==> src/rtl/kamus_ctrl_fsm.sv <==
// Purpose: sequenced control FSM for kamus-v; drives PC/writeback/L1D/regfile strobes.
// Latency: ALU/not-taken 1 cycle, redirects 1+FLUSH_CYCLES, memory 1+k (trap after MEM_TIMEOUT).
// Backpressure: instr_ready_o high only in IDLE outside reset; valid elsewhere is ignored.
module kamus_ctrl_fsm #(
    parameter int MEM_TIMEOUT  = 16,
    parameter int FLUSH_CYCLES = 2
) (
    input  logic       clk_i,
    input  logic       rst_i,
    input  logic       instr_valid_i,
    output logic       instr_ready_o,
    input  logic [2:0] op_class_i,
    input  logic       branch_taken_i,
    input  logic       mem_ack_i,
    output logic [1:0] instr_addr_state_o,
    output logic       wb_sel_o,
    output logic       l1d_req_o,
    output logic       l1d_wr_en_o,
    output logic       regfile_wr_en_o,
    output logic       pc_en_o,
    output logic       flush_o,
    output logic       trap_o,
    output logic       trap_cause_o,
    output logic [2:0] state_o
);

    localparam int MCW = $clog2(MEM_TIMEOUT + 1);
    localparam int FCW = $clog2(FLUSH_CYCLES + 1);
    localparam logic [MCW-1:0] MEM_LAST   = MCW'(MEM_TIMEOUT - 1);
    localparam logic [FCW-1:0] FLUSH_LAST = FCW'(FLUSH_CYCLES - 1);

    localparam logic [2:0] CLS_ALU    = 3'd0;
    localparam logic [2:0] CLS_LOAD   = 3'd1;
    localparam logic [2:0] CLS_STORE  = 3'd2;
    localparam logic [2:0] CLS_BRANCH = 3'd3;
    localparam logic [2:0] CLS_JUMP   = 3'd4;

    localparam logic [1:0] PC_ST   = 2'd0;
    localparam logic [1:0] B_ST    = 2'd1;
    localparam logic [1:0] J_ST    = 2'd2;
    localparam logic [1:0] TRAP_ST = 2'd3;

    localparam logic WB_ALU = 1'b0;
    localparam logic WB_MEM = 1'b1;

    localparam logic CAUSE_ILLEGAL = 1'b0;
    localparam logic CAUSE_TIMEOUT = 1'b1;

    typedef enum logic [2:0] {
        ST_IDLE  = 3'd0,
        ST_EXEC  = 3'd1,
        ST_MEM   = 3'd2,
        ST_FLUSH = 3'd3,
        ST_TRAP  = 3'd4
    } state_t;

    state_t         state_q, state_d;
    logic [MCW-1:0] mem_cnt_q, mem_cnt_d;
    logic [FCW-1:0] flush_cnt_q, flush_cnt_d;
    logic [2:0]     op_q, op_d;
    logic           taken_q, taken_d;
    logic           cause_q, cause_d;
    logic           accept;

    // Ready is forced low during reset so nothing is accepted while rst_i is high.
    assign instr_ready_o = (state_q == ST_IDLE) && !rst_i;
    assign accept        = instr_valid_i && instr_ready_o;
    assign trap_cause_o  = cause_q;
    assign state_o       = state_q;

    always_ff @(posedge clk_i or posedge rst_i) begin
        if (rst_i) begin
            state_q     <= ST_IDLE;
            mem_cnt_q   <= '0;
            flush_cnt_q <= '0;
            op_q        <= CLS_ALU;
            taken_q     <= 1'b0;
            cause_q     <= CAUSE_ILLEGAL;
        end else begin
            state_q     <= state_d;
            mem_cnt_q   <= mem_cnt_d;
            flush_cnt_q <= flush_cnt_d;
            op_q        <= op_d;
            taken_q     <= taken_d;
            cause_q     <= cause_d;
        end
    end

    always_comb begin
        state_d            = state_q;
        mem_cnt_d          = mem_cnt_q;
        flush_cnt_d        = flush_cnt_q;
        op_d               = op_q;
        taken_d            = taken_q;
        cause_d            = cause_q;
        instr_addr_state_o = PC_ST;
        wb_sel_o           = WB_ALU;
        l1d_req_o          = 1'b0;
        l1d_wr_en_o        = 1'b0;
        regfile_wr_en_o    = 1'b0;
        pc_en_o            = 1'b0;
        flush_o            = 1'b0;
        trap_o             = 1'b0;

        unique case (state_q)
            ST_IDLE: begin
                if (accept) begin
                    op_d    = op_class_i;
                    taken_d = branch_taken_i;
                    if (op_class_i > CLS_JUMP) begin
                        cause_d = CAUSE_ILLEGAL;
                        state_d = ST_TRAP;
                    end else begin
                        state_d = ST_EXEC;
                    end
                end
            end

            ST_EXEC: begin
                flush_cnt_d = '0;
                mem_cnt_d   = '0;
                unique case (op_q)
                    CLS_ALU: begin
                        regfile_wr_en_o = 1'b1;
                        pc_en_o         = 1'b1;
                        state_d         = ST_IDLE;
                    end
                    CLS_JUMP: begin
                        regfile_wr_en_o    = 1'b1;
                        pc_en_o            = 1'b1;
                        instr_addr_state_o = J_ST;
                        state_d            = ST_FLUSH;
                    end
                    CLS_BRANCH: begin
                        pc_en_o = 1'b1;
                        if (taken_q) begin
                            instr_addr_state_o = B_ST;
                            state_d            = ST_FLUSH;
                        end else begin
                            state_d = ST_IDLE;
                        end
                    end
                    CLS_LOAD, CLS_STORE: begin
                        state_d = ST_MEM;
                    end
                    default: begin
                        state_d = ST_IDLE;
                    end
                endcase
            end

            ST_MEM: begin
                l1d_req_o   = 1'b1;
                l1d_wr_en_o = (op_q == CLS_STORE);
                // An ack in the final allowed cycle still completes normally.
                if (mem_ack_i) begin
                    pc_en_o = 1'b1;
                    if (op_q == CLS_LOAD) begin
                        regfile_wr_en_o = 1'b1;
                        wb_sel_o        = WB_MEM;
                    end
                    state_d = ST_IDLE;
                end else if (mem_cnt_q == MEM_LAST) begin
                    cause_d = CAUSE_TIMEOUT;
                    state_d = ST_TRAP;
                end else begin
                    mem_cnt_d = mem_cnt_q + MCW'(1);
                end
            end

            ST_FLUSH: begin
                flush_o = 1'b1;
                if (flush_cnt_q == FLUSH_LAST) begin
                    flush_cnt_d = '0;
                    state_d     = ST_IDLE;
                end else begin
                    flush_cnt_d = flush_cnt_q + FCW'(1);
                end
            end

            ST_TRAP: begin
                trap_o             = 1'b1;
                flush_o            = 1'b1;
                pc_en_o            = 1'b1;
                instr_addr_state_o = TRAP_ST;
                flush_cnt_d        = '0;
                state_d            = ST_FLUSH;
            end

            default: begin
                state_d = ST_IDLE;
            end
        endcase
    end

endmodule

==> config.mk <==
export PLATFORM = ihp-sg13g2
export DESIGN_NAME = kamus_ctrl_fsm
export DESIGN_NICKNAME = d
export VERILOG_FILES = /design/src/rtl/kamus_ctrl_fsm.sv
export SDC_FILE = /design/constraint.sdc
export NUM_CORES = 1
export LEC_CHECK = 0
export ABC_CLOCK_PERIOD_IN_PS = 1700
export BUFFER_PORTS_ARGS = -buffer_cell sg13g2_buf_2
export CORE_AREA = 20 20 83 86
export CTS_CLUSTER_DIAMETER = 50
export DETAILED_ROUTE_END_ITERATION = 12
export DIE_AREA = 0 0 103 106
export HOLD_SLACK_MARGIN = 0.08
export PLACE_DENSITY = 0.68
export SYNTH_ARGS = -nofsm -noshare
export SYNTH_HDL_FRONTEND = slang
export SYNTH_SLANG_ARGS = --single-unit
==> constraint.sdc <==
create_clock -name clk_i -period 1.7 [get_ports clk_i]
set_input_delay 0.34 -clock clk_i [delete_from_list [all_inputs] [get_ports clk_i]]
set_output_delay 0.34 -clock clk_i [all_outputs]
set_load 0.005 [all_outputs]
== Yosys cells after proc, flatten, opt, wreduce, memory -nomap -nowiden ==
Index checks and enable logic that the tools add are counted.

* $add $sub $neg: 2
* Order comparisons: 1
* Equality and inequality tests: 17
* Reduce and logical (&&, ||, !) cells: 17
* Muxes and demuxes: 33

{| class="wikitable"
|+ Operator list
! operator !! number
|-
| 2-to-1 mux 1 bit || 15
|-
| 2-to-1 mux 3 bit || 5
|-
| case mux 3 bit (5 select lines) || 1
|-
| equality test 3 x 2 -> 1 bit (second input constant) || 4
|-
| case mux 2 bit (2 select lines) || 3
|-
| 2-to-1 mux 5 bit || 2
|-
| inequality test 2 bit (second input constant) || 5
|-
| case mux 5 bit (2 select lines) || 1
|-
| OR reduction 2 bit || 4
|-
| equality test 3 x 1 -> 1 bit (second input constant) || 2
|-
| equality test 3 bit (second input constant) || 2
|-
| zero test 3 bit || 2
|-
| case mux 2 bit (3 select lines) || 1
|-
| AND reduction 3 bit || 2
|-
| nonzero test 2 bit || 3
|-
| adder 5 x 1 -> 5 bit (second input constant) || 1
|-
| equality test 5 x 4 -> 1 bit (second input constant) || 1
|-
| AND reduction 5 bit || 1
|-
| 2-to-1 mux 2 bit || 2
|-
| case mux 1 bit (2 select lines) || 2
|-
| greater-than comparator 3 bit (second input constant) || 1
|-
| inequality test 3 bit (second input constant) || 1
|-
| case mux 1 bit (3 select lines) || 1
|-
| OR reduction 3 bit || 1
|-
| 6 further kinds || 7
|}

* Logic and storage cells: 76
* Bits in registers: 15
* Output and inout port bits: 14
* Bits of input ports: 8

== Logic depth before layout (Yosys ltp) ==
Gate-level depths: netlist of the first run.

* Depth in word-level cells: 5
* Depth in mapped cells: 6
* Mapped depth without buffers: 5

== Least setup slack after synthesis of the first run ==
No wires, ideal clock.

* Path kind: reg2out
* From: register state_q[2] (netlist: state_o[2])
* To: output port regfile_wr_en_o
* Setup slack: 599 ps
* Data arrival time: 761 ps
* Required time: 1360 ps
* Stages on the path, launching flop included: 6
* Buffers on the path: 1
* Cell sequence: dfrbpq_1 -> buf_8 -> nor2_1 -> nand2_1 -> nor4_1 -> a21o_1

* Word-level cells in the longest chain between the ends: 2
* Elaborated cells between the ends (all ways): 3
* Classes of those cells: eq/ne (2); mux (1)

{| class="wikitable"
|+ RTL lines
! what !! RTL line !! RTL
|-
| start: declaration || 57 || <nowiki>state_t state_q, state_d;</nowiki>
|-
| start signal: assignment || 80 || <nowiki>state_q <= state_d;</nowiki>
|-
| equality test 3 x 2 -> 1 bit or equality test 3 x 1 -> 1 bit (tied branches) || 105 || <nowiki>unique case (state_q)</nowiki>
|-
| case mux 1 bit (2 select lines) * || 105 ||
|-
| end: declaration || 19 || <nowiki>output logic regfile_wr_en_o,</nowiki>
|}

Every way passes the cells marked *; elsewhere a longest branch is shown, timed or not.

== Worst setup path after layout of the first run ==
* From: register state_q[0] (netlist: state_o[0])
* To: output port instr_addr_state_o[0]

* Word-level cells in the longest chain between the ends: 2
* Elaborated cells between the ends (all ways): 3
* Classes of those cells: eq/ne (2); mux (1)

{| class="wikitable"
|+ RTL lines
! what !! RTL line !! RTL
|-
| equality test 3 bit or equality test 3 x 1 -> 1 bit (tied branches) || 105 ||
|-
| case mux 2 bit (2 select lines) * || 105 ||
|-
| end: declaration || 15 || <nowiki>output logic [1:0] instr_addr_state_o,</nowiki>
|}

Marks and branches as above.

==> results of run 1 <==
## per-stage QoR
stage	cells	cell area (um^2)	worst slack [ns]	power, mW	util, %
3_5_place_dp	141	1900	0.450	1.26	50.2
3_3_place_gp	141	1900	0.432	1.25	50.2
2_1_floorplan	118	1770	0.599	1.16	-
6_report	147	1950	0.246	1.39	51.6
5_1_grt	147	1950	0.108	1.49	51.6
4_1_cts	147	1950	0.238	1.39	51.6
## state kept, by name, summed over array words and instances (netlist names)
register	flops
trap_cause_o	1
taken_q	1
flush_cnt_q	2
mem_cnt_q	5
op_q	3
state_o	3
## cell families after synthesis
| group | count (synthesis) |
|---|---|
| DFF | 15 |
| buffers and inverters | 19 |
| muxes | 4 |
| AOI/OAI and AO/OA | 28 |
| and+or+nand+nor | 52 |
## cell usage in the layout (no fill, tap or decap), drive strengths merged
cell,count
buf,32
inv,16
dfrbpq,15
o21ai,12
nor2,11
a21oi,9
nand2,7
nand3,5
nor2b,5
nand2b,5
nor4,5
mux2,4
or2,4
nor3,4
a21o,4
a22oi,3
and3,1
and2,1
or3,1
nand3b,1
and4,1
nand4,1
## power by group through the flow
| stage | Sequential [mW] | Combinational, mW | Clock (mW) |
|---|---|---|---|
| floorplan | 0.727 | 0.432 | 0 |
| global placement | 0.735 | 0.517 | 0 |
| detailed placement | 0.738 | 0.522 | 0 |
| CTS | 0.730 | 0.525 | 0.139 |
| global route | 0.742 | 0.591 | 0.158 |
| finish | 0.730 | 0.524 | 0.135 |
## final timing paths
path,to,start,slack (ns),depth (start not counted)
worst min register to register,flush_cnt_q[1],flush_cnt_q[1],0.29,2
min in group asynchronous,trap_cause_o,rst_i,0.47,2
max in group asynchronous,state_o[1],rst_i,0.98,3
worst max register to register,mem_cnt_q[4],state_o[1],0.50,5
worst max-delay path,instr_addr_state_o[0],state_o[0],0.25,5
worst min-delay path,flush_cnt_q[1],flush_cnt_q[1],0.29,2
## worst register-to-register path: cells and delay by family, from the launching register on
kind	cells	stage delay (ns)
simple gates	1	0.29
flops	1	0.21
buf+inv	2	0.27
compound gates	2	0.31
## metal layers
metal | track usage (%) | part of all wire [%] | up-vias
Metal1 | - | - | 469
Metal4 | 0 | 0.78 | 2
Metal3 | 8.03 | 50 | 8
Metal2 | 10.9 | 49 | 416
Metal5 | 0 | 0.12 | -
## layout make-up
class	count	share of cell area (%)
Multi-Input combinational cell	84	42.8
Clock buffer	5	2.33
Clock inverter	1	0.280
Timing Repair Buffer	27	12.0
Sequential cell	15	37.7
Inverter	15	4.85
==> results by group, run 1 <==
STA
  – RSZ-0062 raised after global routing: no
  – Clock Skews: between 0.006 and 0.007 ns
  – Maximum operating frequency: between 600 and 700 MHz
  – Final setup fails: 0
  – Slew at the pin closest to its max-slew limit: ~0.33 ns
  – Clock period minus final worst setup slack: about 1.5 ns
  – Final count of pins violating max slew: 0
  – Hold Slack: between 0.2 and 0.3 ns
  – Remaining max-slew budget at the tightest pin: between 80% and 90%
  – Fin crit share: 85.5%
  – Number of max-fanout violations in the final report: 0
  – Number of hold violations in the final report: 0
  – Setup TNS: 0 ns

Finish
  – Total inserted antenna cells: 0
  – Fraction of final layout cells sized beyond drive strength 1: between 20% and 30%
  – Total area of multi-input combinational cells: approximately 830 um^2
  – Fin nets: ~160
  – Sequential cell area: roughly 730 um^2
  – Layout overhead on the synthesized area: 10.1%
  – Total of fill cells in the finished design: around 240

Power and ir drop
  – Cell Pwr Density: 713 mW/mm^2
  – Share of power burned in the clock network: 9.7%
  – IR Drop Worst-Case VDD: between 0.008 and 0.009 V
  – Switching part of the total: 31.6%
  – Total internal power: 0.949 mW
  – Leakage power figure: 120 nW
  – Switching pwr: roughly 0.44 mW
  – Power share of the sequential group: between 50% and 60%
  – Combinational Power Share: a little under two fifths

Synthesis
  – Unique cell type count in the Yosys netlist: 28
  – Compound-Gate Fraction of Synth Area: between 15 and 20%
  – Prevailing post-synth register cell: dfrbpq_1
  – Number of warnings printed during yosys synthesis: 1
  – Largest family of logic cells by synthesized area: simple AND/OR/NAND/NOR gates
  – Dominant cell type by area after synthesis: dfrbpq_1
  – Share of cell area taken by muxes after synthesis: roughly 4%
  – Post-Synthesis Cells: 118
  – Most frequent cell after synthesis: dfrbpq_1
  – Proportion of netlist area held by the largest area contributor: about two fifths
  – Fraction of synthesized cell area in xor and xnor cells: 0%
  – Mean post-synth cell area: between 10 and 15 um^2
  – Most instantiated cells after synthesis: 15 x dfrbpq_1, 14 x inv_1, 12 x o21ai_1
  – Part of the Yosys area used for sequential elements: roughly 42%
  – Simple-gate share of the synthesized area: a little over a quarter
  – Syn_nets: approximately 130
  – Count of state elements after synthesis: 15
  – Cell area after synthesis: about 0.0018 mm^2
  – Largest cells by area after synthesis: dfrbpq_1 42%, o21ai_1 6.2%, a21oi_1 4.6%

CTS
  – # resized after CTS: 0
  – TritonCTS Sinks: 15
  – Htree depth: 2
  – Post-CTS setup buffers: 0
  – Num CTS Buffers: 5
  – CTS tree: built
  – Clock-pin slew on the worst setup and hold paths: 0.05 ns
  – Post-CTS Hold Fix Bufs: 0
  – Clock buffer depth: 2
  – Clk Latency, worst-skew pair: about 0.18 ns
  – Clock root buffer: buf_2

Drt
  – Count of routing violations after the opening detailed-route iteration: 40
  – Final wirelength: roughly 3.3 mm
  – Average wire per standard cell: around 23 um
  – Metal3 Wirelength: 1.66 mm
  – Residual antenna-violating net count after detailed routing: 0
  – DRT Metal2 WL: 1.63 mm
  – Detail-routed via count per cell: about 6
  – Via count: between 800 and 900
  – Post-route DRC: 0
  – Length of routed Metal4 wiring: 26 um
  – First drt pass iteration count: 4

Worst setup path
  – Family of cells with the greatest summed delay on the critical path: simple AND/OR/NAND/NOR gates
  – Slowest cell delay on critical path: between 0.2 and 0.25 ns
  – Type of element capturing the critical path: primary output
  – Worst path slowest cell: nor4_1
  – Type of origin of the critical path: flop
  – Number of buffer and inverter stages on the critical path: 2
  – Critical Path, Cell by Cell: buf_1 -> nand2b_1 -> nor4_1 -> or2_1 -> buf_2
  – Crit path required time: approximately 1.4 ns
  – Arr. time, crit path: 1.11 ns
  – Setup Crit Path Kind: flop to primary output
  – Worst-path maximum fanout: 8

Global route
  – Number of antenna violations at the first check in global routing: 0
  – Global-route wire length before repair: between 5 and 6 mm
  – Total global-route track usage: under 10%
  – Number of global-route vias before repair: 976
  – Largest net degree at the start of global routing: 9
  – Overflow after GRT: 0

Floorplanning
  – Floorplan die width: 103 um
  – Core area: approximately 0.0038 mm^2
  – Tap cell count: 0
  – Std-Cell Rows: 16
  – Initial Util: between 40% and 50%
  – Area of the die: around 0.011 mm^2
  – Die Ht: ~110 um
  – # IOs: 22

Placed design
  – Placer Congestion: 0.551
  – IO Port Bufs: 21
  – Estimated wirelength of the detail-placed design: 2.68 mm

Hold path
  – Class of the most critical hold timing path: flop to flop

Outcome
  – Result of the run: completed

Job
  – Number of max-capacitance violations reported: 0
Power figures use the tool's default switching activity.
==> inputs of run 2 (changes only) <==
--- a/config.mk
+++ b/config.mk
@@ -12,6 +12,7 @@
 export DETAILED_ROUTE_END_ITERATION = 12
 export DIE_AREA = 0 0 103 106
 export HOLD_SLACK_MARGIN = 0.08
+export MAX_ROUTING_LAYER = Metal4
 export PLACE_DENSITY = 0.68
 export SYNTH_ARGS = -nofsm -noshare
 export SYNTH_HDL_FRONTEND = slang
==> run 2 against run 1 <==
Net effect:
- die area unchanged
- maximum frequency decreased by 0.49%
- total power about the same
- setup slack got worse by 0.0072 ns
- critical path depth unchanged
- routed wire length increased by 0.21%
==> results by group, run 2 (synthesis gave the netlist of run 1 again) <==
Hold path
  – Class of the most critical hold timing path: flop to flop

CTS
  – Htree depth: 2 (unchanged)
  – Clock buffer depth: 2 (unchanged)
  – TritonCTS Sinks: 15 (unchanged)
  – Clock-pin slew on the worst setup and hold paths: 0.05 ns (about the same)
  – Clock root buffer: buf_2
  – # resized after CTS: 0 (unchanged)
  – Post-CTS setup buffers: 0 (unchanged)
  – CTS tree: built
  – Num CTS Buffers: 5 (unchanged)
  – Clk Latency, worst-skew pair: 0.19 ns (about the same)
  – Post-CTS Hold Fix Bufs: 0 (unchanged)

Floorplanning
  – Core area: 0.00377 mm^2 (unchanged)
  – Floorplan die width: 103 um (unchanged)
  – Std-Cell Rows: 16 (unchanged)
  – # IOs: 22 (unchanged)
  – Area of the die: 0.0109 mm^2 (unchanged)
  – Tap cell count: 0 (unchanged)
  – Die Ht: 106 um (unchanged)
  – Initial Util: 46.9% (unchanged)

Global route
  – Total global-route track usage: 6.52% (+1.9 points)
  – Overflow after GRT: 0 (unchanged)
  – Number of global-route vias before repair: 977 (+0.10%)
  – Global-route wire length before repair: 5.52 mm (+0.25%)
  – Largest net degree at the start of global routing: 9 (unchanged)
  – Number of antenna violations at the first check in global routing: 0 (unchanged)

Finish
  – Number of standard cells in the layout, taps in and fillers out: 147 (unchanged)
  – Leading cell types in the layout, fill and taps excluded: 26 x buf_2, 15 x inv_1, 15 x dfrbpq_1
  – Leading cell type in the layout, fill and taps excluded: buf_2
  – Fraction of final layout cells sized beyond drive strength 1: 21.1% (unchanged)
  – Final Instance Area: 0.00195 mm^2 (unchanged)
  – Number of flip-flops in the largest register: 5 (unchanged)
  – Fin nets: 156 (unchanged)
  – Post-route core utilization: 51.6% (unchanged)
  – Register with the most flip-flops: mem_cnt_q
  – Total inserted antenna cells: 0 (unchanged)
  – Layout overhead on the synthesized area: 10.1% (unchanged)

Drt
  – Average wire per standard cell: 22.6 um (+0.21%)
  – First drt pass iteration count: 4 (unchanged)
  – Detail-routed via count per cell: 6.07 (-0.34%)
  – Length of routed Metal4 wiring: 4 um (-85%)
  – Final wirelength: 3.33 mm (+0.21%)
  – Residual antenna-violating net count after detailed routing: 0 (unchanged)
  – Via count: 892 (-0.34%)
  – Post-route DRC: 0 (unchanged)
  – DRT Metal2 WL: 1.65 mm (+1.3%)
  – Metal3 Wirelength: 1.67 mm (+0.72%)
  – Count of routing violations after the opening detailed-route iteration: 40 (unchanged)
  – Highest routed metal layer: Metal4

STA
  – RSZ-0062 raised after global routing: no
  – Remaining max-slew budget at the tightest pin: 87.0% (+0.12 points)
  – Number of max-fanout violations in the final report: 0 (unchanged)
  – Final setup fails: 0 (unchanged)
  – Fin crit share: 85.9% (+0.42 points)
  – Setup TNS: 0 ns (unchanged)
  – Number of hold violations in the final report: 0 (unchanged)
  – Clock Skews: 0.00534 ns (-0.000790 ns)
  – Maximum operating frequency: 685 MHz (-0.49%)
  – Clock period minus final worst setup slack: 1.46 ns (+0.00720 ns)
  – Final count of pins violating max slew: 0 (unchanged)
  – Slew at the pin closest to its max-slew limit: 0.325 ns (-0.00295 ns)

Worst setup path
  – Critical Path, Cell by Cell: buf_1 -> nand2b_1 -> nor4_1 -> or2_1 -> buf_2
  – Worst-path maximum fanout: 8 (unchanged)
  – Type of element capturing the critical path: primary output
  – Setup Crit Path Kind: flop to primary output
  – Arr. time, crit path: 1.12 ns (about the same)
  – Setup slack, reg-to-reg: 0.51 ns (about the same)
  – Type of origin of the critical path: flop
  – Slowest cell delay on critical path: 0.23 ns (about the same)
  – Worst path slowest cell: nor4_1
  – Number of buffer and inverter stages on the critical path: 2 (unchanged)
  – Family of cells with the greatest summed delay on the critical path: simple AND/OR/NAND/NOR gates
  – Crit path required time: 1.36 ns (about the same)

Placed design
  – Cell count after placement: 141 (unchanged)
  – Estimated wirelength of the detail-placed design: 2.68 mm (unchanged)
  – Placer Congestion: 0.685 (+24%)
  – IO Port Bufs: 21 (unchanged)
  – Placed Area: 0.00190 mm^2 (unchanged)

Outcome
  – Result of the run: completed

Power and ir drop
  – IR Drop Worst-Case VDD: 0.00825 V (-0.35%)
  – Leakage power figure: 120 nW (unchanged)
  – Total power after layout: 1.39 mW (about the same)
  – Cell Pwr Density: 714 mW/mm^2 (about the same)

Job
  – Number of max-capacitance violations reported: 0 (unchanged)
## run 2: cell counts in the layout (fill, tap and decap cells not counted)
No cell type changed its count.
## run 2: worst min-delay path: cells and delay by family, from the launching register on
kind | cells | cell delay [ns]
flops | 1 | 0.18
compound gates | 1 | 0.04
simple gates | 1 | 0.03
## run 2: final timing paths
path / startpoint / end / cells past startpoint
worst max-delay path: state_o[0] / instr_addr_state_o[0] / 5
worst min-delay path: flush_cnt_q[1] / flush_cnt_q[1] / 2
worst max register to register: state_o[1] / mem_cnt_q[4] / 5
worst min register to register: flush_cnt_q[1] / flush_cnt_q[1] / 2
max in group asynchronous: rst_i / state_o[1] / 3
min in group asynchronous: rst_i / mem_cnt_q[4] / 2
## run 2: per-layer routing
metal,track usage [%],up-vias
Metal5,-,-
Metal3,8.03,4
Metal4,0,0
Metal2,10.9,419
Metal1,-,469
## run 2: layout make-up
cell class | instances | area (um^2)
clock buffer | 5 | 45.4
clock inverter | 1 | 5.44
fill | 237 | 1830
inverter | 15 | 94.3
multi-input combinational | 84 | 833
sequential | 15 | 735
timing repair buffer | 27 | 234
## run 2: metrics by stage
step | hold slack (ns) | worst slack (ns)
6_report | 0.287 | 0.239
5_1_grt | 0.308 | 0.108
4_1_cts | 0.290 | 0.238
3_5_place_dp | 0.277 | 0.450
3_3_place_gp | 0.271 | 0.432
2_1_floorplan | 0.258 | 0.599
## run 2: power breakdown
group,switching [mW],internal (mW),total (mW)
Sequential,0.0806,0.649,0.730
Clock,0.0765,0.0597,0.136
Combinational,0.283,0.240,0.524
==> inputs of run 3 (changes only) <==
--- a/config.mk
+++ b/config.mk
@@ -12,7 +12,6 @@
 export DETAILED_ROUTE_END_ITERATION = 12
 export DIE_AREA = 0 0 103 106
 export HOLD_SLACK_MARGIN = 0.08
-export MAX_ROUTING_LAYER = Metal4
 export PLACE_DENSITY = 0.68
 export SYNTH_ARGS = -nofsm -noshare
 export SYNTH_HDL_FRONTEND = slang
==> constraint.sdc (replaced) <==
create_clock -name clk_i -period 1.7 [get_ports clk_i]
set_input_delay 0 -clock clk_i [delete_from_list [all_inputs] [get_ports clk_i]]
set_output_delay 0 -clock clk_i [all_outputs]
set_load 0.005 [all_outputs]
==> run 3 against run 2 <==
Net effect:
- combinational power down 2%
- first-iteration DRC count up 2.5%
- via count up 2.4%
- worst hold slack worse by 0.21 ns
- die area unchanged
- cell count up 2.7%
- clock power about the same
- register-to-register slack better by 0.08 ns
==> results by group, run 3 (synthesis gave the netlist of run 1 again) <==
Outcome
  – Result of the run: completed

CTS
  – Post-CTS setup buffers: 0 (unchanged)
  – TritonCTS Sinks: 15 (unchanged)
  – Clock buffer depth: 2 (unchanged)
  – Clk Latency, worst-skew pair: 0.18 ns (about the same)
  – CTS tree: built
  – Clock-pin slew on the worst setup and hold paths: 0.05 ns (about the same)
  – Htree depth: 2 (unchanged)
  – # resized after CTS: 0 (unchanged)
  – Num CTS Buffers: 5 (unchanged)
  – Clock root buffer: buf_2

STA
  – Fin crit share: 72.6% (-13 points)
  – Number of hold violations in the final report: 0 (unchanged)
  – Slew at the pin closest to its max-slew limit: 0.316 ns (-0.00848 ns)
  – Worst Setup Slack, final: 0.466 ns (+0.227 ns)
  – Maximum operating frequency: 811 MHz (+18%)
  – Final setup fails: 0 (unchanged)
  – Final count of pins violating max slew: 0 (unchanged)
  – Setup TNS: 0 ns (unchanged)
  – Remaining max-slew budget at the tightest pin: 87.4% (+0.34 points)
  – RSZ-0062 raised after global routing: no
  – Number of max-fanout violations in the final report: 0 (unchanged)
  – Clock Skews: 0.00721 ns (+0.00187 ns)
  – Clock period minus final worst setup slack: 1.23 ns (-0.227 ns)

Worst setup path
  – Crit path required time: 1.70 ns (+0.34 ns)
  – Type of origin of the critical path: flop
  – Setup Crit Path Kind: flop to primary output
  – Type of element capturing the critical path: primary output
  – Arr. time, crit path: 1.23 ns (+0.11 ns)
  – Worst-path maximum fanout: 6 (-2)

Floorplanning
  – Area of the die: 0.0109 mm^2 (unchanged)
  – Std-Cell Rows: 16 (unchanged)
  – Die Ht: 106 um (unchanged)
  – # IOs: 22 (unchanged)
  – Floorplan die width: 103 um (unchanged)
  – Initial Util: 46.9% (unchanged)
  – Core area: 0.00377 mm^2 (unchanged)
  – Tap cell count: 0 (unchanged)

Drt
  – Residual antenna-violating net count after detailed routing: 0 (unchanged)
  – Count of routing violations after the opening detailed-route iteration: 41 (+2.5%)
  – Via count: 913 (+2.4%)
  – Final wirelength: 3.38 mm (+1.6%)
  – Detail-routed via count per cell: 6.05 (-0.36%)
  – Post-route DRC: 0 (unchanged)
  – Average wire per standard cell: 22.4 um (-1.1%)
  – First drt pass iteration count: 4 (unchanged)

Finish
  – Fraction of final layout cells sized beyond drive strength 1: 20.5% (-0.56 points)
  – Number of flip-flops in the largest register: 5 (unchanged)
  – Layout overhead on the synthesized area: 13.7%
  – Leading cell type in the layout, fill and taps excluded: buf_2
  – Register with the most flip-flops: mem_cnt_q
  – Total inserted antenna cells: 0 (unchanged)
  – Fin nets: 160 (+2.6%)
  – Leading cell types in the layout, fill and taps excluded: 26 x buf_2, 15 x inv_1, 15 x dfrbpq_1
  – Final Instance Area: 0.00201 mm^2 (+3.4%)

Power and ir drop
  – IR Drop Worst-Case VDD: 0.00828 V (+0.39%)
  – Total power after layout: 1.39 mW (+0.13%)
  – Cell Pwr Density: 692 mW/mm^2 (-3.1%)
  – Leakage power figure: 118 nW (-1.3%)

Placed design
  – IO Port Bufs: 21 (unchanged)
  – Minimum setup slack after placement: 0.607 ns (+0.157 ns)
  – Estimated wirelength of the detail-placed design: 2.64 mm (-1.5%)
  – Placed Area: 0.00190 mm^2 (unchanged)
  – Placer Congestion: 0.559 (-18%)

Global route
  – Number of antenna violations at the first check in global routing: 0 (unchanged)
  – Number of global-route vias before repair: 970 (-0.72%)
  – Total global-route track usage: 4.58% (-1.9 points)
  – Global-route wire length before repair: 5.57 mm (+0.78%)
  – Overflow after GRT: 0 (unchanged)
  – Largest net degree at the start of global routing: 9 (unchanged)

Job
  – Number of max-capacitance violations reported: 0 (unchanged)

Hold path
  – Class of the most critical hold timing path: input port to flop
run 3: changes by cell type in the layout (fill, tap and decap cells not counted):
cell           change
dlygate4sd3_1      +4
run 3: critical path: stages (launching register included):
cell      delay (ns)
dfrbpq_1        0.23
buf_1           0.14
nor2_1          0.12
nand2_1         0.16
nor4_1          0.21
a21o_1          0.12
buf_2           0.08
run 3: routing by layer:
| layer | global-route usage [%] | up-vias | wire [um] |
|---|---|---|---|
| Metal3 | 7.64 | 8 | 1650 |
| Metal1 | - | 478 | - |
| Metal5 | 0 | - | 0 |
| Metal2 | 11.2 | 427 | 1690 |
| Metal4 | 0 | 0 | 34 |
run 3: path summary, 6_finish.rpt:
check | start | to | slack [ns] | depth (start not counted)
max | state_o[2] | regfile_wr_en_o | 0.47 | 6
min | mem_ack_i | trap_cause_o | 0.08 | 4
max reg2reg | state_o[2] | mem_cnt_q[3] | 0.59 | 4
min reg2reg | flush_cnt_q[1] | flush_cnt_q[1] | 0.28 | 2
max in group asynchronous | rst_i | flush_cnt_q[0] | 1.10 | 4
min in group asynchronous | rst_i | trap_cause_o | 0.10 | 2
run 3: metrics by stage:
stage	cells	hold WS, ns	util [%]
global placement	141	0.169	50.2
floorplan	118	0.0272	-
global route	151	0.0861	53.3
CTS	151	0.0826	53.3
finish	151	0.0816	53.3
detailed placement	141	0.175	50.2
run 3: where the power goes:
| group | switching [mW] | total (mW) | internal [mW] |
|---|---|---|---|
| combinational | 0.269 | 0.513 | 0.244 |
| clock | 0.0782 | 0.138 | 0.0598 |
| sequential | 0.0912 | 0.740 | 0.649 |
| total | 0.438 | 1.39 | 0.953 |
run 3: layout make-up:
class / instances / area, um^2
multi-input cells: 84 / 833
clock buffers: 5 / 45.4
clock inverters: 1 / 5.44
repair buffers: 31 / 299
flip-flops and latches: 15 / 735
fillers: 224 / 1760
inverters: 15 / 94.3
run 3: what timing repair did:
item | 4_1_cts | 5_1_grt
hold buffers | 4 | 0
endpoints found under the setup margin | 0 | 0
hold endpoints to repair | 4 | 0
